File: config.mk
export PLATFORM = asap7
export DESIGN_NAME = mem_arbiter
export DESIGN_NICKNAME = d
export VERILOG_FILES = /design/src/rtl/mem_arb_pkg.sv /design/src/rtl/rr_picker.sv /design/src/rtl/mem_arbiter.sv
export SDC_FILE = /design/constraint.sdc
export NUM_CORES = 1
export LEC_CHECK = 0
export ABC_AREA = 1
export ABC_CLOCK_PERIOD_IN_PS = 490
export BUFFER_PORTS_ARGS = -buffer_cell BUFx2_ASAP7_75t_R
export CAP_MARGIN = 10
export CORE_ASPECT_RATIO = 0.7
export CORE_MARGIN = 1
export CORE_UTILIZATION = 47
export CORNER = WC
export DETAILED_ROUTE_END_ITERATION = 6
export MAX_ROUTING_LAYER = M5
export PLACE_DENSITY = 0.79
export SYNTH_ARGS = -nofsm -noshare
export SYNTH_HDL_FRONTEND = slang
export SYNTH_SLANG_ARGS = --single-unit
File: constraint.sdc
# times in ps, capacitances in fF
create_clock -name clk -period 490 [get_ports clk]
set_input_delay 73.5 -clock clk [delete_from_list [all_inputs] [get_ports clk]]
set_output_delay 73.5 -clock clk [all_outputs]
set_load 2 [all_outputs]
File: src/rtl/mem_arb_pkg.sv
// rtl/mem_arb_pkg.sv - shared types and round-robin pick function for mem_arbiter
package mem_arb_pkg;

    localparam int NREQ = 4;

    typedef enum logic [1:0] {
        IDLE  = 2'd0,
        ISSUE = 2'd1,
        WAIT  = 2'd2,
        RESP  = 2'd3
    } state_t;

    typedef struct packed {
        logic       found;
        logic [1:0] idx;
    } pick_t;

    // Scans ptr, ptr+1, ... mod 4; walking the offsets downward lets the
    // nearest eligible index overwrite any farther one.
    function automatic pick_t rr_pick(input logic [NREQ-1:0] elig, input logic [1:0] ptr);
        pick_t      r;
        logic [1:0] cand;
        r = '0;
        for (int k = NREQ - 1; k >= 0; k--) begin
            cand = ptr + 2'(k);
            if (elig[cand]) begin
                r.found = 1'b1;
                r.idx   = cand;
            end
        end
        return r;
    endfunction

endpackage

File: src/rtl/rr_picker.sv
// rtl/rr_picker.sv - combinational round-robin selector over four requests
module rr_picker
    import mem_arb_pkg::*;
(
    input  logic [NREQ-1:0] req,
    input  logic [1:0]      ptr,
    output logic [1:0]      idx,
    output logic            valid
);

    pick_t pick;

    always_comb begin
        pick  = rr_pick(req, ptr);
        idx   = pick.idx;
        valid = pick.found;
    end

endmodule

File: src/rtl/mem_arbiter.sv
// rtl/mem_arbiter.sv - four-core arbiter/sequencer for one single-port data memory
// Build option: ARB_FIXED_PRIO_EN selects fixed priority (core 1 highest) instead of round-robin.
module mem_arbiter
    import mem_arb_pkg::*;
#(
    parameter int AW       = 8,
    parameter int DW       = 16,
    parameter int READ_LAT = 1
) (
    input  logic               clk,
    input  logic               rst_n,
    input  logic [NREQ-1:0]    req,
    input  logic [NREQ-1:0]    we,
    input  logic [NREQ*AW-1:0] addr,
    input  logic [NREQ*DW-1:0] wdata,
    output logic [NREQ-1:0]    ack,
    output logic [DW-1:0]      rdata,
    output logic [1:0]         grant_id,
    output logic               busy,
    output logic               mem_en,
    output logic               mem_we,
    output logic [AW-1:0]      mem_addr,
    output logic [DW-1:0]      mem_wdata,
    input  logic [DW-1:0]      mem_rdata
);

    state_t          state;
    logic [1:0]      ptr;
    logic [1:0]      last;
    logic [1:0]      cnt;
    logic            mask_valid;
    logic [NREQ-1:0] eligible;
    logic [1:0]      pick_idx;
    logic            pick_valid;

    // The core just served sits out exactly one IDLE cycle so a req still
    // high right after its ack cannot be granted twice.
    assign eligible = req & ~(mask_valid ? (NREQ'(1) << last) : '0);

    rr_picker u_picker (
        .req   (eligible),
        .ptr   (ptr),
        .idx   (pick_idx),
        .valid (pick_valid)
    );

    always_ff @(posedge clk) begin
        if (!rst_n) begin
            state      <= IDLE;
            ptr        <= '0;
            last       <= '0;
            cnt        <= '0;
            mask_valid <= 1'b0;
            ack        <= '0;
            rdata      <= '0;
            grant_id   <= '0;
            busy       <= 1'b0;
            mem_en     <= 1'b0;
            mem_we     <= 1'b0;
            mem_addr   <= '0;
            mem_wdata  <= '0;
        end else begin
            ack <= '0;
            case (state)
                IDLE: begin
                    mask_valid <= 1'b0;
                    if (pick_valid) begin
                        grant_id  <= pick_idx;
                        mem_en    <= 1'b1;
                        mem_we    <= we[pick_idx];
                        mem_addr  <= addr[pick_idx*AW +: AW];
                        mem_wdata <= wdata[pick_idx*DW +: DW];
                        busy      <= 1'b1;
                        state     <= ISSUE;
                    end
                end
                ISSUE: begin
                    // mem_we still carries the latched direction during ISSUE
                    mem_en <= 1'b0;
                    mem_we <= 1'b0;
                    if (mem_we) begin
                        ack   <= NREQ'(1) << grant_id;
                        state <= RESP;
                    end else begin
                        cnt   <= 2'(READ_LAT - 1);
                        state <= WAIT;
                    end
                end
                WAIT: begin
                    if (cnt != 2'd0) begin
                        cnt <= cnt - 2'd1;
                    end else begin
                        rdata <= mem_rdata;
                        ack   <= NREQ'(1) << grant_id;
                        state <= RESP;
                    end
                end
                RESP: begin
`ifdef ARB_FIXED_PRIO_EN
                    ptr        <= '0;
`else
                    ptr        <= grant_id + 2'd1;
`endif
                    last       <= grant_id;
                    mask_valid <= 1'b1;
                    busy       <= 1'b0;
                    state      <= IDLE;
                end
                default: state <= IDLE;
            endcase
        end
    end

endmodule

==> run_results.csv, run 1 <==
group,metric,value,unit
worst_setup_path,rr_endpoint,"mem_wdata[9]",
sta,fin_skew,5.656,ps
sta,finalCriticalPeriod,535.7,ps
route,drc,0,
clocking,cts_buffers,9,
floorplanning,die_width,15.55,microns
sta,fin_ws,-45.70,ps
sta,finalHoldViolCount,0,
synthesis,ys_warn_count,1,
layout,antennaDiodeCount,0,
layout,final_common_cell,"BUFx2",
status,violations,"setup timing",
synthesis,synth.avg_cell_area,0.1119,sq um
route,wl_m4,151,microns
synthesis,netlist_area,60.45,sq um
placement,portBuffers,170,
synthesis,synth_compound_area_frac,0.3898,
layout,layout.nets,876,
sta,setup_viol,27,
status,status,"finished with violations",
layout,final_cell_mix,"199 x BUFx2, 101 x INVx1, 76 x AOI21x1, 58 x DFFHQNx1, 57 x OAI21x1",
worst_setup_path,rr_startpoint,"last[0]",
sta,finalMaxSlewViolations,0,
clocking,clk_pin_slew,33,ps
synthesis,synth_area_leaders,"DFFHQNx1 28%, AOI21x1 15%, OAI21x1 11%",
synthesis,synth_comb_area_leader,"compound AO/OA/AOI/OAI gates",
layout,area_growth,34.90,%
grt,grt_pass1_vias,5259,
floorplanning,core_area,123.9,sq um
route,drt-m2-wl,606,microns
worst_setup_path,critPathLaunchType,"flip-flop",
sta,holdWs,16.89,ps
clocking,cts-htree-levels,3,
worst_hold_path,hold_end,"rdata[7]",
synthesis,syn_nets,662,
layout,fill_cells,637,
worst_setup_path,critPathKind,"flip-flop to flip-flop",
route,vias,5324,
route,viasPerCell,6.438,
route,wl,1517,microns
clocking,clockRootBuffer,"BUFx4",
grt,gr-total-overflow,0,
route,postRouteAntennaNets,0,
synthesis,synth-seq-area-share,0.2798,
worst_setup_path,path_buf_inv,3,
synthesis,netlist_instances,540,
synthesis,synth_top_area_share,0.2798,
worst_setup_path,cp_cell_sequence,"BUFx3 > AOI21x1 > NAND2x1 > NAND2x1 > NOR2x1 > NOR2x1 > INVx1 > AOI21x1 > NOR2x1 > BUFx6f > NAND2x2 > NAND3x1 > AOI21x1",
job,drv_cap,0,
placement,place.detailed.hpwl,1213,microns
clocking,clockBufferDepth,2,
sta,period_share,1.093,
route,top_layer,"M5",
floorplanning,initial_core_util,0.4878,
layout,postLayoutCoreUtil,0.6580,
worst_hold_path,hold_depth,2,
worst_setup_path,crit_path_max_fanout,8,
worst_setup_path,worst_r2r_path_depth,13,
worst_hold_path,worstHoldStart,"mem_rdata[7]",
worst_setup_path,cp_top_family,"simple AND/OR/NAND/NOR gates",
grt,grt_pass1_wl,2437,microns
grt,grt_max_degree,33,
power,power_leakage,1023,nW
floorplanning,die_area,178.7,sq um
grt,globalRouteTotalUtil,0.1339,
clocking,cts_tree,"built",
worst_setup_path,worstPathArrival,601,ps
clocking,cts_sinks,58,
floorplanning,num_io_pins,171,
power,power.density,5886,mW/mm^2
route,dr.pass1.iters,2,
placement,place_congestion,0.6035,
route,wl_per_cell,1.834,microns
worst_setup_path,critPathCaptureType,"flip-flop",
worst_hold_path,hp-class,"primary input to flip-flop",
synthesis,synth_cell_types,23,
synthesis,synthAdderAreaFrac,0,
synthesis,synthXorXnorAreaFrac,0.005306,
clocking,clock_latency,90,ps
synthesis,yosysTopAreaCell,"DFFHQNx1",
power,vdd_ir_drop_max,0.002101,V
worst_setup_path,r2r_slack,-46,ps
worst_setup_path,required,555,ps
sta,fmax,1.867,GHz
layout,post_route_cells_drive_above_1_share,0.4545,
synthesis,synth-simple-area-share,0.1966,
sta,worstMarginPinSlew,176.2,ps
sta,max_slew_margin,0.4495,
floorplanning,rows,34,
floorplanning,die_y,11.49,microns
sta,rsz0062_at_grt,"true",
worst_setup_path,max_stage_delay,106,ps
route,m3RoutedLength,655,microns
synthesis,ys_seq_elements,58,
worst_setup_path,crit_slowest_cell,"DFFHQNx1",
route,drt-initial-drc-count,78,
## registers in the layout, indices dropped and copies added, names as in the netlist
register,flops
mem_en,1
rdata,16
mem_we,1
grant_id,2
ack,4
busy,1
last,2
cnt,2
ptr,2
mask_valid,1
mem_wdata,16
mem_addr,8
state,2
## cell families (layout without fill, tap and decap cells)
family / count (synthesis) / after routing
AND/OR/NAND/NOR: 125 / 125
flip-flops: 58 / 58
buffers and inverters: 142 / 361
XOR/XNOR: 2 / 2
AO/OA/AOI/OAI: 213 / 213
## layer usage
metal,vias to the layer above,GRT usage
M3,339,0.1821
M1,2156,-
M7,-,-
M2,2719,0.2431
M5,0,0.04398
M4,110,0.03713
M6,0,-
## worst max-delay path by stage
| stage | from | to | slack [ps] | cells after the start |
|---|---|---|---|---|
| 6_report | last[0] | mem_wdata[9] | -46 | 13 |
| 5_1_grt | last[0] | mem_wdata[9] | -62 | 13 |
| 4_1_cts | last[1] | mem_wdata[5] | -34 | 14 |
| 3_5_place_dp | last[0] | mem_addr[1] | -38 | 10 |
| 3_3_place_gp | last[0] | mem_wdata[4] | -25 | 10 |
| 2_1_floorplan | last[1] | mem_addr[0] | -34 | 14 |
## report_power, final
group | internal (mW) | total (mW) | switching [mW]
Clock | 0.0608 | 0.103 | 0.0418
Sequential | 0.136 | 0.146 | 0.00900
Combinational | 0.105 | 0.232 | 0.126
## what timing repair did
item / CTS / global route
pin swaps: 7 / 20
gates resized for setup: 18 / 21
hold buffers: 0 / 0
cloned: 3 / 3
setup buffers: 7 / 7
setup endpoints to repair: 27 / 30
## cell type report
| cell class | count | area (sq um) | share of cell area |
|---|---|---|---|
| Multi-Input combinational cell | 340 | 36.52 | 0.4479 |
| Timing Repair Buffer | 235 | 19.04 | 0.2335 |
| Sequential cell | 58 | 16.91 | 0.2074 |
| Inverter | 109 | 4.928 | 0.06043 |
| Tap cell | 68 | 1.983 | 0.02432 |
| Clock buffer | 14 | 1.954 | 0.02396 |
| Clock inverter | 2 | 0.1458 | 0.001788 |
| Timing Repair inverter | 1 | 0.05832 | 0.0007152 |
## synth_stat cells, drive strengths merged
| library cell | instances |
|---|---|
| AND3 | 6 |
| OAI21 | 57 |
| NAND2 | 32 |
| BUF | 33 |
| OA21 | 54 |
| AND4 | 1 |
| NOR2 | 50 |
| DFFHQN | 58 |
| OA211 | 3 |
| NAND3 | 12 |
| XNOR2 | 1 |
| OR3 | 9 |
| AND2 | 15 |
| XOR2 | 1 |
| AOI211 | 2 |
| INV | 109 |
| AO21 | 21 |
| AOI21 | 76 |
## metrics by stage
step	std cells	setup slack (ps)	total power [mW]	setup TNS (ps)	area (sq um)
final	827	-45.70	0.4800	-979.5	81.55
after floorplan	540	-33.80	0.3134	-655.5	61.16
after global routing	827	-62.48	0.4969	-1509	81.55
after CTS	819	-34.21	0.4718	-715.9	80.03
after detailed placement	793	-37.53	0.3660	-838.6	76.71
after global placement	793	-25.25	0.3639	-537.3	76.71
Note: power is estimated with default switching activity, not from simulation.
==> run 2, diff against run 1 <==
--- a/config.mk
+++ b/config.mk
@@ -16,6 +16,8 @@
 export DETAILED_ROUTE_END_ITERATION = 6
 export MAX_ROUTING_LAYER = M5
 export PLACE_DENSITY = 0.79
+export RECOVER_POWER = 25
+export SKIP_CTS_REPAIR_TIMING = 1
 export SYNTH_ARGS = -nofsm -noshare
 export SYNTH_HDL_FRONTEND = slang
 export SYNTH_SLANG_ARGS = --single-unit
==> run 2 against run 1 <==
  * The flow still finishes with violations (setup timing)
  * Via count decreased by 0.54%
  * Non-clock buffer count shrank 4
  * Worst setup slack worse by 1.0 ps
  * Wire length decreased by 0.79%
  * Flip-flop and latch count did not move
  * Fmax down 0.19%
  * Sequential power about the same
  * Utilization down 0.74 points
  * Largest cell class unchanged
  * Largest power group unchanged
==> run_results.csv, run 2 (same netlist as run 1, synthesis figures left out) <==
group,metric,value,unit
sta,rsz0062_at_grt,"true",
worst_setup_path,cp_cell_sequence,"NOR2x1 > AOI21x1 > NAND2x1 > NAND2x1 > NOR2x1 > NOR2x1 > INVx1 > AOI21x1 > NOR2x1 > BUFx10 > NAND2x1 > NAND3x1 > AOI21x1",
worst_setup_path,rr_startpoint,"last[1]",
worst_setup_path,critPathLaunchType,"flip-flop",
route,dr.pass1.iters,2,
floorplanning,die_width,15.55,microns
power,power_leakage,998.0,nW
status,status,"finished with violations",
worst_setup_path,cp_top_family,"simple AND/OR/NAND/NOR gates",
placement,dpl.cell_count,793,
layout,antennaDiodeCount,0,
route,wl,1505,microns
power,vdd_ir_drop_max,0.002100,V
grt,grt_max_degree,33,
worst_setup_path,crit_slowest_cell,"DFFHQNx1",
route,m3RoutedLength,640,microns
route,drt-m2-wl,601,microns
worst_setup_path,worstPathArrival,601,ps
route,wl_per_cell,1.829,microns
worst_setup_path,path_buf_inv,2,
sta,fin_skew,5.818,ps
power,combPwrFrac,0.476,
power,p_int,0.2983,mW
layout,postLayoutCoreUtil,0.6506,
worst_hold_path,worstHoldStart,"mem_rdata[7]",
layout,post_route_cells_drive_above_1_share,0.4490,
placement,place_congestion,0.6035,
layout,final_cell_mix,"202 x BUFx2, 101 x INVx1, 76 x AOI21x1, 58 x DFFHQNx1, 57 x OAI21x1",
layout,final_common_cell,"BUFx2",
clocking,clockBufferDepth,2,
power,p_sw,0.1753,mW
grt,globalRouteTotalUtil,0.1316,
sta,holdWs,16.21,ps
power,p_seq_frac,0.307,
sta,finalHoldViolCount,0,
worst_hold_path,hp-class,"primary input to flip-flop",
grt,grt_pass1_vias,5186,
floorplanning,die_y,11.49,microns
route,drt-initial-drc-count,93,
clocking,clock_latency,90,ps
floorplanning,core_area,123.9,sq um
clocking,cts-htree-levels,3,
clocking,cts_tree,"built",
floorplanning,die_area,178.7,sq um
route,viasPerCell,6.434,
worst_hold_path,hold_end,"rdata[7]",
clocking,cts_sinks,58,
power,p_total,0.4747,mW
route,wl_m4,159,microns
sta,finalMaxSlewViolations,0,
worst_setup_path,max_stage_delay,101,ps
grt,gr-total-overflow,0,
floorplanning,num_io_pins,171,
grt,grt_pass1_wl,2400,microns
layout,fin_cells,823,
power,power_switching_share,0.3694,
layout,reg.largest.list,"mem_wdata: 16 flops, rdata: 16 flops, mem_addr: 8 flops",
worst_setup_path,crit_path_max_fanout,15,
worst_setup_path,critPathKind,"flip-flop to flip-flop",
sta,fin_ws,-46.74,ps
floorplanning,rows,34,
placement,place.detailed.hpwl,1213,microns
sta,setup_viol,28,
worst_setup_path,r2r_slack,-47,ps
status,violations,"setup timing",
floorplanning,initial_core_util,0.4878,
layout,layout.nets,872,
route,vias,5295,
layout,area_growth,33.38,%
worst_hold_path,hold_depth,2,
sta,period_share,1.095,
placement,portBuffers,170,
sta,worstMarginPinSlew,176.7,ps
sta,fmax,1.863,GHz
worst_setup_path,critPathCaptureType,"flip-flop",
sta,max_slew_margin,0.4479,
clocking,clockRootBuffer,"BUFx4",
worst_setup_path,rr_endpoint,"mem_addr[4]",
clocking,clk_pin_slew,33,ps
route,drc,0,
power,clock_power_share,0.217,
power,power.density,5887,mW/mm^2
worst_setup_path,cp_common_cell,"NOR2x1",
job,drv_cap,0,
sta,finalCriticalPeriod,536.7,ps
route,postRouteAntennaNets,0,
worst_setup_path,worst_r2r_path_depth,13,
worst_setup_path,required,555,ps
clocking,cts_buffers,9,
run 2: changes by cell type in the layout (fill, tap and decap cells not counted), sizes merged:
cell	previous run	this run
BUF	249	245
run 2: cell type report:
type,instances,area (sq um)
repair inverters,1,0.05832
flip-flops and latches,58,16.91
inverters,109,4.899
clock inverters,2,0.1458
well taps,68,1.983
clock buffers,14,1.954
fillers,640,43.30
multi-input cells,340,36.35
repair buffers,231,18.33
run 2: worst max-delay path by stage:
stage | endpoint | start | slack, ps | cells after the start
2_1_floorplan | mem_addr[0] | last[1] | -34 | 14
3_3_place_gp | mem_wdata[4] | last[0] | -25 | 10
3_5_place_dp | mem_addr[1] | last[0] | -38 | 10
4_1_cts | mem_addr[2] | last[0] | -46 | 10
5_1_grt | mem_wdata[1] | last[1] | -62 | 13
6_report | mem_addr[4] | last[1] | -47 | 13
run 2: power by group through the flow:
stage | clock (mW) | combinational, mW | sequential, mW
final | 0.103 | 0.226 | 0.146
after global routing | 0.107 | 0.238 | 0.147
after CTS | 0.103 | 0.217 | 0.146
after detailed placement | 0 | 0.216 | 0.150
after global placement | 0 | 0.214 | 0.150
after floorplan | 0 | 0.165 | 0.148
run 2: per-stage QoR:
step / setup TNS (ps) / cell area (sq um) / setup slack, ps
floorplan: -655.5 / 61.16 / -33.80
global placement: -537.3 / 76.71 / -25.25
detailed placement: -838.6 / 76.71 / -37.53
CTS: -1067 / 78.80 / -45.74
global route: -1501 / 80.63 / -62.47
finish: -1005 / 80.63 / -46.74
run 2: layer usage:
metal | share of wire | track usage
M2 | 0.40 | 0.2397
M3 | 0.43 | 0.1765
M4 | 0.11 | 0.03844
M5 | 0.069 | 0.04398
M6 | 0 | -
M7 | 0 | -
run 2: worst register-to-register path: cells and delay by family (launching register included):
family,cells,stage delay (ps)
and+or+nand+nor,8,250
DFF,1,101
AOI/OAI and AO/OA,3,90
buffers and inverters,2,72
